<file path="config.mk">
export PLATFORM = asap7
export DESIGN_NAME = bsg_div_iterative_restoring
export DESIGN_NICKNAME = d
export VERILOG_FILES = /design/src/rtl/bsg_div_iterative_pkg.sv /design/src/rtl/bsg_div_iterative_step.sv /design/src/rtl/bsg_div_iterative_restoring.sv
export SDC_FILE = /design/constraint.sdc
export NUM_CORES = 1
export LEC_CHECK = 0
export ABC_AREA = 1
export BUFFER_PORTS_ARGS = -buffer_cell BUFx2_ASAP7_75t_R
export CAP_MARGIN = 25
export CORE_MARGIN = 1
export CORE_UTILIZATION = 60
export CORNER = TC
export DETAILED_ROUTE_END_ITERATION = 7
export PLACE_DENSITY = 0.85
export SLEW_MARGIN = 25
export SYNTH_ARGS = -nofsm -noshare
export SYNTH_HDL_FRONTEND = slang
export SYNTH_SLANG_ARGS = --single-unit
</file>
<file path="constraint.sdc">
# times in ps, capacitances in fF
create_clock -name clk_i -period 780 [get_ports clk_i]
set_input_delay 39 -clock clk_i [delete_from_list [all_inputs] [get_ports clk_i]]
set_output_delay 39 -clock clk_i [all_outputs]
set_load 2 [all_outputs]
</file>
<file path="src/rtl/bsg_div_iterative_pkg.sv">
// Shared types and helpers for the iterative restoring divider.
package bsg_div_iterative_pkg;

   typedef enum logic [1:0] {
      eIDLE,
      eCAL,
      eADJ,
      eDONE
   } state_e;

   localparam int unsigned MaxWidth = 128;

   // All-ones quotient reported for a zero divisor; callers slice to their width.
   function automatic logic [MaxWidth-1:0] div_zero_quotient(input int unsigned width);
      logic [MaxWidth-1:0] q;
      q = '0;
      for (int unsigned i = 0; i < MaxWidth; i++) begin
         if (i < width) q[i] = 1'b1;
      end
      return q;
   endfunction

endpackage

</file>
<file path="src/rtl/bsg_div_iterative_step.sv">
// One combinational radix-2 restoring division step on magnitudes.
module bsg_div_iterative_step #(
   parameter int unsigned width_p = 32
) (
   input  logic [width_p-1:0] rem_i,
   input  logic               dvd_bit_i,
   input  logic [width_p-1:0] divisor_i,
   output logic [width_p-1:0] rem_o,
   output logic               q_bit_o
);

   logic [width_p:0]   shifted;
   logic [width_p-1:0] diff;

   // The shifted remainder can need width_p+1 bits for large unsigned divisors.
   assign shifted = {rem_i, dvd_bit_i};
   assign q_bit_o = (shifted >= {1'b0, divisor_i});
   assign diff    = shifted[width_p-1:0] - divisor_i;
   assign rem_o   = q_bit_o ? diff : shifted[width_p-1:0];

endmodule

</file>
<file path="src/rtl/bsg_div_iterative_restoring.sv">
// Iterative radix-2 restoring divider, signed or unsigned, ready/valid in, valid/yumi out.
// Optional BSG_DIV_ITERATIVE_ZERO_EARLY_OUT_EN skips iteration on a zero divisor.
module bsg_div_iterative_restoring
   import bsg_div_iterative_pkg::*;
#(
   parameter int unsigned width_p = 32
) (
   input  logic               clk_i,
   input  logic               reset_i,
   input  logic               v_i,
   output logic               ready_o,
   input  logic [width_p-1:0] dividend_i,
   input  logic [width_p-1:0] divisor_i,
   input  logic               signed_i,
   output logic               v_o,
   input  logic               yumi_i,
   output logic [width_p-1:0] quotient_o,
   output logic [width_p-1:0] remainder_o
);

   localparam int unsigned cnt_width_lp = $clog2(width_p);

   state_e                  state_q, state_d;
   logic [cnt_width_lp-1:0] cnt_q, cnt_d;
   logic [width_p-1:0]      dvd_q, dvd_d;
   logic [width_p-1:0]      rem_q, rem_d;
   logic [width_p-1:0]      dsr_q, dsr_d;
   logic                    neg_quot_q, neg_quot_d;
   logic                    neg_rem_q, neg_rem_d;
   logic                    zero_q, zero_d;

   logic                    a_neg, b_neg;
   logic [width_p-1:0]      a_abs, b_abs;
   logic [width_p-1:0]      step_rem;
   logic                    step_q;

   // Magnitude of the most negative value wraps to 2^(w-1), still correct as unsigned.
   assign a_neg = signed_i & dividend_i[width_p-1];
   assign b_neg = signed_i & divisor_i[width_p-1];
   assign a_abs = a_neg ? ('0 - dividend_i) : dividend_i;
   assign b_abs = b_neg ? ('0 - divisor_i) : divisor_i;

   bsg_div_iterative_step #(
      .width_p(width_p)
   ) u_step (
      .rem_i    (rem_q),
      .dvd_bit_i(dvd_q[width_p-1]),
      .divisor_i(dsr_q),
      .rem_o    (step_rem),
      .q_bit_o  (step_q)
   );

`ifdef BSG_DIV_ITERATIVE_ZERO_EARLY_OUT_EN
   logic [MaxWidth-1:0] zero_quot;
   assign zero_quot = div_zero_quotient(width_p);
`endif

   always_comb begin
      state_d    = state_q;
      cnt_d      = cnt_q;
      dvd_d      = dvd_q;
      rem_d      = rem_q;
      dsr_d      = dsr_q;
      neg_quot_d = neg_quot_q;
      neg_rem_d  = neg_rem_q;
      zero_d     = zero_q;
      ready_o    = 1'b0;
      v_o        = 1'b0;

      case (state_q)
         eIDLE: begin
            ready_o = 1'b1;
            if (v_i) begin
               dvd_d      = a_abs;
               rem_d      = '0;
               dsr_d      = b_abs;
               neg_quot_d = signed_i & (dividend_i[width_p-1] ^ divisor_i[width_p-1]);
               neg_rem_d  = a_neg;
               zero_d     = (divisor_i == '0);
               state_d    = eCAL;
`ifdef BSG_DIV_ITERATIVE_ZERO_EARLY_OUT_EN
               // Preload the final magnitudes and let eADJ restore the dividend's sign.
               if (divisor_i == '0) begin
                  dvd_d   = zero_quot[width_p-1:0];
                  rem_d   = a_abs;
                  state_d = eADJ;
               end
`endif
            end
         end
         eCAL: begin
            dvd_d = {dvd_q[width_p-2:0], step_q};
            rem_d = step_rem;
            cnt_d = cnt_q + cnt_width_lp'(1);
            if (cnt_q == cnt_width_lp'(width_p - 1)) begin
               cnt_d   = '0;
               state_d = eADJ;
            end
         end
         eADJ: begin
            if (neg_quot_q && !zero_q) dvd_d = '0 - dvd_q;
            if (neg_rem_q)             rem_d = '0 - rem_q;
            state_d = eDONE;
         end
         eDONE: begin
            v_o = 1'b1;
            if (yumi_i) state_d = eIDLE;
         end
         default: state_d = eIDLE;
      endcase
   end

   always_ff @(posedge clk_i) begin
      if (reset_i) begin
         state_q    <= eIDLE;
         cnt_q      <= '0;
         dvd_q      <= '0;
         rem_q      <= '0;
         dsr_q      <= '0;
         neg_quot_q <= 1'b0;
         neg_rem_q  <= 1'b0;
         zero_q     <= 1'b0;
      end else begin
         state_q    <= state_d;
         cnt_q      <= cnt_d;
         dvd_q      <= dvd_d;
         rem_q      <= rem_d;
         dsr_q      <= dsr_d;
         neg_quot_q <= neg_quot_d;
         neg_rem_q  <= neg_rem_d;
         zero_q     <= zero_d;
      end
   end

   assign quotient_o  = dvd_q;
   assign remainder_o = rem_q;

   yumi_only_when_done: assert property (@(posedge clk_i) disable iff (reset_i)
      yumi_i |-> (state_q == eDONE));

endmodule
</file>
==> impl_metrics.ini, run 1 <==
[timing]
fin_skew_ps = 7.498
hold_viol_final = 0
tns_ps = 0
max_slew.worst_pin.slew_ps = 194.3
slew_violations = 0
whs_ps = 3.061
setup_viol = 0
fmax_mhz = 1948
fin_crit_sh_pct = 65.83
slew_headroom_pct = 39.27
rsz0062_at_grt = no
post-route-min-period_ps = 513.5

[setup_path]
critPathTopFamily = simple AND/OR/NAND/NOR gates
crit_buf_inv = 2
r2r_start = state_q[1]
cp_data_arrival_time_ps = 575
worstSetupPathType = reg2reg
critPathSlowestCell = INVx1
crit_fanout = 21
cp_data_required_time_ps = 842
cp-startpoint = state_q[1]
crit_chain = INVx1 > NOR2x1 > NOR2x1 > INVx1 > OA21x2 > AOI221x1
cp-start-kind = flop
end_kind = flop
cpPeakStageDelay_ps = 125

[global_routing]
m4_usage_pct = 2.556
top_usage_layer = M2
use_m2_pct = 28.25
grt_pass1_wl_mm = 6.009
grt_usage_pct = 12.64
use_m3_pct = 27.77
grt_pass1_vias = 12262
grt_max_degree = 82
gr-total-overflow = 0

[routing]
vias = 13328
m4_length_um = 454
drtPass1Iterations = 4
first_iter_violations = 230
wirelength_mm = 3.776
routed_via_density = 7.483
wl_m2_mm = 1.279
wl_m3_mm = 1.959
drc = 0
wl_per_cell_um = 2.120
final_antenna_net_count = 0

[pwr]
total_power_mw = 1.168
p_leak_nw = 143.8
p_int_uw = 573.4
p_clk_share_pct = 7.5
switching_share_pct = 50.88
p_comb_share_pct = 70.2
power_density_nw_per_um2 = 6354
p_sw_uw = 594.1
p_seq_share_pct = 22.3
ir_worst_vdd_v = 0.002088

[synth]
ys_ff_latch = 106
synth_nets = 1636
syn_area_um2 = 173.7
yosys.area.top_type = DFFHQNx1
syn_area_per_cell_um2 = 0.1109
yosys.area.top_type_share_pct = 17.80
seq_area_frac_synth_pct = 17.80
synth_cell_type_count = 41
synth_area_leaders = DFFHQNx1, AOI21x1, NAND2x1
netlist_instances = 1566
yosys_warnings = 1

[clock_network]
root_buffer = BUFx4
cts_tree = built
htree_levels = 3
cts_max_path_buffers = 2
cts_buffers = 9
clk_pin_slew_ps = 35
insertion_delay_ps = 70
cts.sinks = 106

[finish]
fillers = 1500
area_growth_pct = 5.818
layout.nets = 1723
regArea_um2 = 30.91
multiInputGateArea_um2 = 125.3
drive_gt1_share_pct = 31.02
antennaDiodeCount = 0
instances_no_fill = 1781
utilization_pct = 64.75

[min_path]
hp-start = divisor_i[21]
hp-class = in2reg

[outcome]
outcome = complete, no violations

[placement]
port_buffers = 134
gp_congestion = 0.6111
dp_hpwl_mm = 3.073
place_inst = 1751

[floorplanning]
ios = 135
dieWidth_um = 19.01
die_area_um2 = 361.5
die_height_um = 19.01
start_util_pct = 61.19
floorplan.core_area_um2 = 283.8
rows = 62

[run]
cap_violations = 0
==> state kept, by name (all words and copies together), names as in the netlist <==
name and count:
dsr_q 32, quotient_o 32, remainder_o 32, cnt_q 5, state_q 2, neg_quot_q 1, neg_rem_q 1, zero_q 1
==> metal layers <==
metal	vias up	share of wire (%)
M7	-	0
M5	0	2.2
M2	7097	34
M6	0	0
M4	86	12
M1	5282	-
M3	863	52
==> power groups by stage <==
stage | combinational [mW] | sequential [mW] | clock [mW]
after floorplan | 0.759 | 0.242 | 0
after global placement | 0.807 | 0.266 | 0
after detailed placement | 0.815 | 0.267 | 0
after CTS | 0.818 | 0.260 | 0.0873
after global routing | 0.855 | 0.263 | 0.0916
final | 0.820 | 0.260 | 0.0874
==> worst min-delay path: cells and delay by family <==
kind	cells	cell delay, ps
AOI/OAI and AO/OA	1	8
xor gates and xnor gates	1	25
buffers and inverters	1	19
==> cells in the mapped netlist <==
| master | number |
|---|---|
| AND2x2 | 56 |
| AND2x4 | 4 |
| AND3x1 | 41 |
| AND4x1 | 7 |
| AND5x1 | 1 |
| AO21x1 | 127 |
| AO221x1 | 2 |
| AOI211x1 | 4 |
| AOI21x1 | 184 |
| AOI221x1 | 8 |
| AOI22x1 | 1 |
| BUFx2 | 58 |
| BUFx3 | 8 |
| BUFx4f | 5 |
| BUFx6f | 13 |
| DFFHQNx1 | 106 |
| FAx1 | 1 |
| INVx1 | 206 |
| INVx2 | 12 |
| INVx3 | 3 |
| INVx4 | 1 |
| MAJx2 | 2 |
| NAND2x1 | 144 |
| NAND2x2 | 14 |
| NAND3x1 | 21 |
| NAND3x2 | 1 |
| NOR2x1 | 140 |
| NOR2x2 | 9 |
| NOR3x1 | 10 |
| OA211x2 | 14 |
| OA21x2 | 109 |
| OA31x2 | 1 |
| OAI21x1 | 96 |
| OAI22x1 | 1 |
| OR2x2 | 5 |
| OR2x6 | 1 |
| OR3x1 | 37 |
| OR4x1 | 3 |
| XNOR2x1 | 4 |
| XNOR2x2 | 29 |
| XOR2x2 | 77 |
==> stage by stage <==
step	instance area, µm²	setup slack (ps)
floorplan	173.7	419.0
global placement	180.6	289.9
detailed placement	180.6	279.8
CTS	183.1	272.2
global route	183.8	248.4
finish	183.8	266.5
==> final cells by class <==
type / count / share of cell area, %
clock buffer: 12 / 0.6902
clock inverter: 3 / 0.1587
inverter: 222 / 5.458
multi-input combinational: 1154 / 68.20
sequential: 106 / 16.82
tap: 124 / 1.967
timing repair buffer: 160 / 6.704
==> kinds of logic (layout without fill, tap and decap cells) <==
group | after synthesis | after routing | share of synthesized area, %
compound gates | 547 | 547 | 34.35
xor+xnor | 110 | 110 | 10.19
fa+ha+maj | 3 | 3 | 0.2686
buf+inv | 306 | 397 | 10.03
flops | 106 | 106 | 17.80
simple gates | 494 | 494 | 27.36
==> layout by cell type, fill, tap and decap left out, drive strengths merged <==
| cell | netlist | routed |
|---|---|---|
| AND2 | 60 | 60 |
| AND3 | 41 | 41 |
| AND4 | 7 | 7 |
| AND5 | 1 | 1 |
| AO21 | 127 | 127 |
| AO221 | 2 | 2 |
| AOI21 | 184 | 184 |
| AOI211 | 4 | 4 |
| AOI22 | 1 | 1 |
| AOI221 | 8 | 8 |
| BUF | 84 | 172 |
| DFFHQN | 106 | 106 |
| FA | 1 | 1 |
| INV | 222 | 225 |
| MAJ | 2 | 2 |
| NAND2 | 158 | 158 |
| NAND3 | 22 | 22 |
| NOR2 | 149 | 149 |
| NOR3 | 10 | 10 |
| OA21 | 109 | 109 |
| OA211 | 14 | 14 |
| OA31 | 1 | 1 |
| OAI21 | 96 | 96 |
| OAI22 | 1 | 1 |
| OR2 | 6 | 6 |
| OR3 | 37 | 37 |
| OR4 | 3 | 3 |
| XNOR2 | 33 | 33 |
| XOR2 | 77 | 77 |
==> repair_timing <==
| action | 4_1_cts | 5_1_grt |
|---|---|---|
| endpoints found under the hold margin | 12 | 1 |
| setup buffers | 0 | 0 |
| resized for setup | 0 | 0 |
| hold buffers | 12 | 1 |
==> worst paths after layout <==
kind         slack, ps  cells past startpoint             to
max reg2reg        267                      6  quotient_o[7]
min reg2reg         54                      1       cnt_q[1]
max                267                      6  quotient_o[7]
min                  3                      3      dsr_q[21]
Note: power is estimated with default switching activity, not from simulation.
==> run 2, diff against run 1 <==
==> constraint.sdc (replaced) <==
# times in ps, capacitances in fF
create_clock -name clk_i -period 505 [get_ports clk_i]
set_input_delay 25.25 -clock clk_i [delete_from_list [all_inputs] [get_ports clk_i]]
set_output_delay 25.25 -clock clk_i [all_outputs]
set_load 2 [all_outputs]
==> run 2 against run 1 <==
Non-clock buffer count grew 53; sequential share of layout area shrank 0.34 points; total power grew 57%; routed wire length grew 2.0%; final area grew 2.0%; critical path depth grew 6; clock-buffer cell count shrank 2; critical path type unchanged; fmax grew 25%; register-to-register slack lost 170 ps; clock power grew 65%.
==> impl_metrics.ini, run 2 (synthesis gave the netlist of run 1 again) <==
[placement]
gp_congestion = 0.6079
place_inst = 1760
placed_cell_area_um2 = 181.5
port_buffers = 134
dp_hpwl_mm = 3.049

[clock_network]
cts_hold_buffers = 57
cts.sinks = 106
cts_max_path_buffers = 2
clk_pin_slew_ps = 37
cts_tree = built
insertion_delay_ps = 72
root_buffer = BUFx4
htree_levels = 3
cts_setup_buffers = 0
cts_buffers = 9
cts_resized = 0

[timing]
whs_ps = 1.943
fin_crit_sh_pct = 81.17
rsz0062_at_grt = no
slew_violations = 0
fmax_mhz = 2440
post-route-min-period_ps = 409.9
slew_headroom_pct = 37.82
max_slew.worst_pin.slew_ps = 199.0
hold_viol_final = 0
tns_ps = 0
fin_skew_ps = 7.057
setup_viol = 0

[finish]
multiInputGateArea_um2 = 125.3
antennaDiodeCount = 0
area_growth_pct = 7.984
final_common_cell = INVx1
layout.nets = 1776
drive_gt1_share_pct = 33.20
fin_area_um2 = 187.5
instances_no_fill = 1835
regArea_um2 = 30.91
final_cell_mix = INVx1, BUFx2, AOI21x1, NAND2x1, NOR2x1
fillers = 1490

[global_routing]
grt_max_degree = 61
gr-total-overflow = 0
grt_pass1_vias = 12841
grt_pass1_wl_mm = 6.175
grt_usage_pct = 12.90

[floorplanning]
start_util_pct = 61.19
dieWidth_um = 19.01
floorplan.core_area_um2 = 283.8
die_height_um = 19.01
ios = 135
die_area_um2 = 361.5
rows = 62

[setup_path]
end_kind = flop
crit_fanout = 39
cp-start-kind = flop
worstSetupPathType = reg2reg
cp_data_required_time_ps = 561
cp_data_arrival_time_ps = 466

[routing]
first_iter_violations = 246
routed_via_density = 7.479
wl_m3_mm = 2.033
wl_per_cell_um = 2.100
m4_length_um = 403
wirelength_mm = 3.853
vias = 13724
drtPass1Iterations = 4
wl_m2_mm = 1.316
drc = 0
final_antenna_net_count = 0

[min_path]
hp-class = in2reg

[outcome]
outcome = complete, no violations

[pwr]
p_comb_share_pct = 70.2
p_sw_uw = 939.5
ir_worst_vdd_v = 0.004266
p_seq_share_pct = 22.0
switching_share_pct = 51.30
p_int_uw = 891.5
p_leak_nw = 147.6
power_density_nw_per_um2 = 9764
p_clk_share_pct = 7.9

[run]
cap_violations = 0
## run 2: cell count changes in the layout (fill, tap and decap cells not counted), sizes merged
cell	change
BUF	+51
INV	+3
## run 2: routing by layer
metal  GRT usage [%]  vias to the layer above  part of all wire, %
M3             28.94                      849                   53
M7                 0                        -                    0
M2             28.02                     7378                   34
M6                 0                        0                 0.10
M1                 -                     5389                    -
M4             2.610                      106                   10
M5             2.413                        2                  2.5
## run 2: cell type report
cell class	instances	share of cell area (%)
multi-input combinational	1154	66.83
clock inverter	6	0.3809
inverter	222	5.349
tap	124	1.928
timing repair buffer	213	8.497
clock buffer	10	0.5286
sequential	106	16.48
## run 2: final timing paths
kind | from | endpoint | slack (ps) | cells after the start
hold reg to reg | cnt_q[1] | cnt_q[1] | 55 | 1
setup / recovery | remainder_o[11] | remainder_o[17] | 95 | 12
hold / removal | divisor_i[2] | dsr_q[2] | 2 | 3
setup reg to reg | remainder_o[11] | remainder_o[17] | 95 | 12
## run 2: critical path, cell delays in order (launching register included)
cell	delay (ps)
DFFHQNx1	87
XNOR2x1	42
NAND2x1	31
NOR2x1	30
AND2x4	30
NAND2x1	17
NOR2x1	16
OAI21x1	17
NAND2x1	12
BUFx6f	38
AOI21x1	26
OAI21x1	17
AOI21x1	15
## run 2: metrics by stage
step | util [%] | power, mW | setup slack (ps)
floorplan | - | 1.546 | 144.0
global placement | 63.96 | 1.665 | 115.2
detailed placement | 63.96 | 1.680 | 109.6
CTS | 66.02 | 1.823 | 104.3
global route | 66.07 | 1.894 | 81.82
finish | 66.07 | 1.831 | 95.10
## run 2: power by group through the flow
stage,clock network [mW],logic [mW],registers (mW)
global route,0.150,1.34,0.407
floorplan,0,1.17,0.373
finish,0.144,1.28,0.402
CTS,0.143,1.28,0.401
global placement,0,1.25,0.411
detailed placement,0,1.27,0.412
==> run 3, diff against run 2 <==
==> constraint.sdc (replaced) <==
# times in ps, capacitances in fF
create_clock -name clk_i -period 425 [get_ports clk_i]
set_input_delay 21.25 -clock clk_i [delete_from_list [all_inputs] [get_ports clk_i]]
set_output_delay 21.25 -clock clk_i [all_outputs]
set_load 2 [all_outputs]
==> run 3 against run 2 <==
Die area did not move; clock power rose by 46%; non-clock buffer count is 52 higher; routed wire length grew 3.6%; highest routed layer is now M5.
==> impl_metrics.ini, run 3 (synthesis gave the netlist of run 1 again) <==
[routing]
wirelength_mm = 3.993
routed_via_density = 7.441
wl_per_cell_um = 2.116
drtPass1Iterations = 4
drc = 0
first_iter_violations = 248
vias = 14041
final_antenna_net_count = 0

[pwr]
power_density_nw_per_um2 = 11600
total_power_mw = 2.240
p_clk_share_pct = 9.4
p_int_mw = 1.123
switching_share_pct = 49.87
ir_worst_vdd_v = 0.004467
p_sw_mw = 1.117
p_leak_nw = 154.9
p_comb_share_pct = 70.0
p_seq_share_pct = 20.7

[clock_network]
clk_pin_slew_ps = 34
cts_buffers = 9
cts_resized = 0
root_buffer = BUFx4
cts.sinks = 106
cts_tree = built
htree_levels = 3
insertion_delay_ps = 73
cts_max_path_buffers = 2

[finish]
area_growth_pct = 11.21
final_cell_mix = BUFx2, INVx1, AOI21x1, NAND2x1, NOR2x1
drive_gt1_share_pct = 35.17
instances_no_fill = 1887
antennaDiodeCount = 0
fin_area_um2 = 193.1
layout.nets = 1828
final_common_cell = BUFx2

[placement]
port_buffers = 134
dp_hpwl_mm = 3.074
gp_congestion = 0.6505
place_inst = 1775
placed_cell_area_um2 = 183.1

[min_path]
whs_path_depth = 4
hp-class = in2reg

[timing]
rsz0062_at_grt = no
slew_violations = 0
whs_ps = 3.063
hold_viol_final = 0
tns_ps = 0
setup_viol = 0
fmax_mhz = 2476
max_slew.worst_pin.slew_ps = 206.3
slew_headroom_pct = 35.52
fin_crit_sh_pct = 95.05
fin_skew_ps = 7.108
post-route-min-period_ps = 403.9

[floorplanning]
dieWidth_um = 19.01
rows = 62
floorplan.core_area_um2 = 283.8
ios = 135
die_area_um2 = 361.5
die_height_um = 19.01
start_util_pct = 61.19

[global_routing]
grt_pass1_wl_mm = 6.344
grt_max_degree = 82
gr-total-overflow = 0
grt_pass1_vias = 13103
grt_usage_pct = 13.43

[setup_path]
cp_data_required_time_ps = 482
cp_data_arrival_time_ps = 461
ff2ff_path_depth = 10
end_kind = flop
crit_fanout = 23
cp-start-kind = flop
worstSetupPathType = reg2reg

[run]
cap_violations = 0

[outcome]
outcome = complete, no violations
run 3: cell types whose count changed in the layout (fill, tap and decap cells not counted), sizes merged:
cell | before | now
INV | 228 | 225
CKINVDC | 0 | 1
BUF | 223 | 277
run 3: what timing repair did:
| item | 4_1_cts | 5_1_grt |
|---|---|---|
| hold endpoints to repair | 61 | 8 |
| setup buffers | 0 | 0 |
| hold buffers | 91 | 3 |
run 3: area by class of cell:
cell class | count | area, µm²
Clock buffer | 12 | 1.866
Sequential cell | 106 | 30.91
Inverter | 222 | 10.03
Fill cell | 1423 | 90.70
Tap cell | 124 | 3.616
Clock inverter | 4 | 0.6415
Multi-Input combinational cell | 1154 | 125.3
Timing Repair Buffer | 265 | 20.73
run 3: layer usage:
metal / vias up / GRT usage [%] / routed length [µm]
M1: 5493 / - / -
M2: 7499 / 29.08 / 1317
M3: 933 / 29.69 / 2096
M4: 116 / 3.236 / 471
M5: 0 / 2.694 / 108
M6: 0 / 0 / 0
M7: - / 0 / 0
run 3: path summary, 6_finish.rpt:
check,start,endpoint,slack [ps]
min reg2reg,cnt_q[1],cnt_q[1],53
max,remainder_o[1],remainder_o[18],21
min,dividend_i[9],quotient_o[9],3
max reg2reg,remainder_o[1],remainder_o[18],21
run 3: through the flow:
stage	setup WS (ps)	util, %
floorplan	64.02	-
global placement	38.88	64.52
detailed placement	29.15	64.52
CTS	30.75	67.74
global route	8.244	68.05
finish	21.05	68.05
run 3: power by group through the flow:
| stage | combinational (mW) | sequential, mW | clock (mW) |
|---|---|---|---|
| 5_1_grt | 1.63 | 0.468 | 0.217 |
| 6_report | 1.57 | 0.463 | 0.210 |
| 3_3_place_gp | 1.53 | 0.474 | 0 |
| 3_5_place_dp | 1.54 | 0.475 | 0 |
| 2_1_floorplan | 1.39 | 0.444 | 0 |
| 4_1_cts | 1.56 | 0.462 | 0.208 |
run 3: critical path, stage by stage, from the launching register on:
cell	delay, ps
DFFHQNx1	88
NAND2x1	47
OAI21x1	34
OAI21x1	31
AOI21x1	26
OAI21x1	25
AOI21x1	27
BUFx6f	36
NAND2x1	27
NAND2x1	13
AOI21x1	13
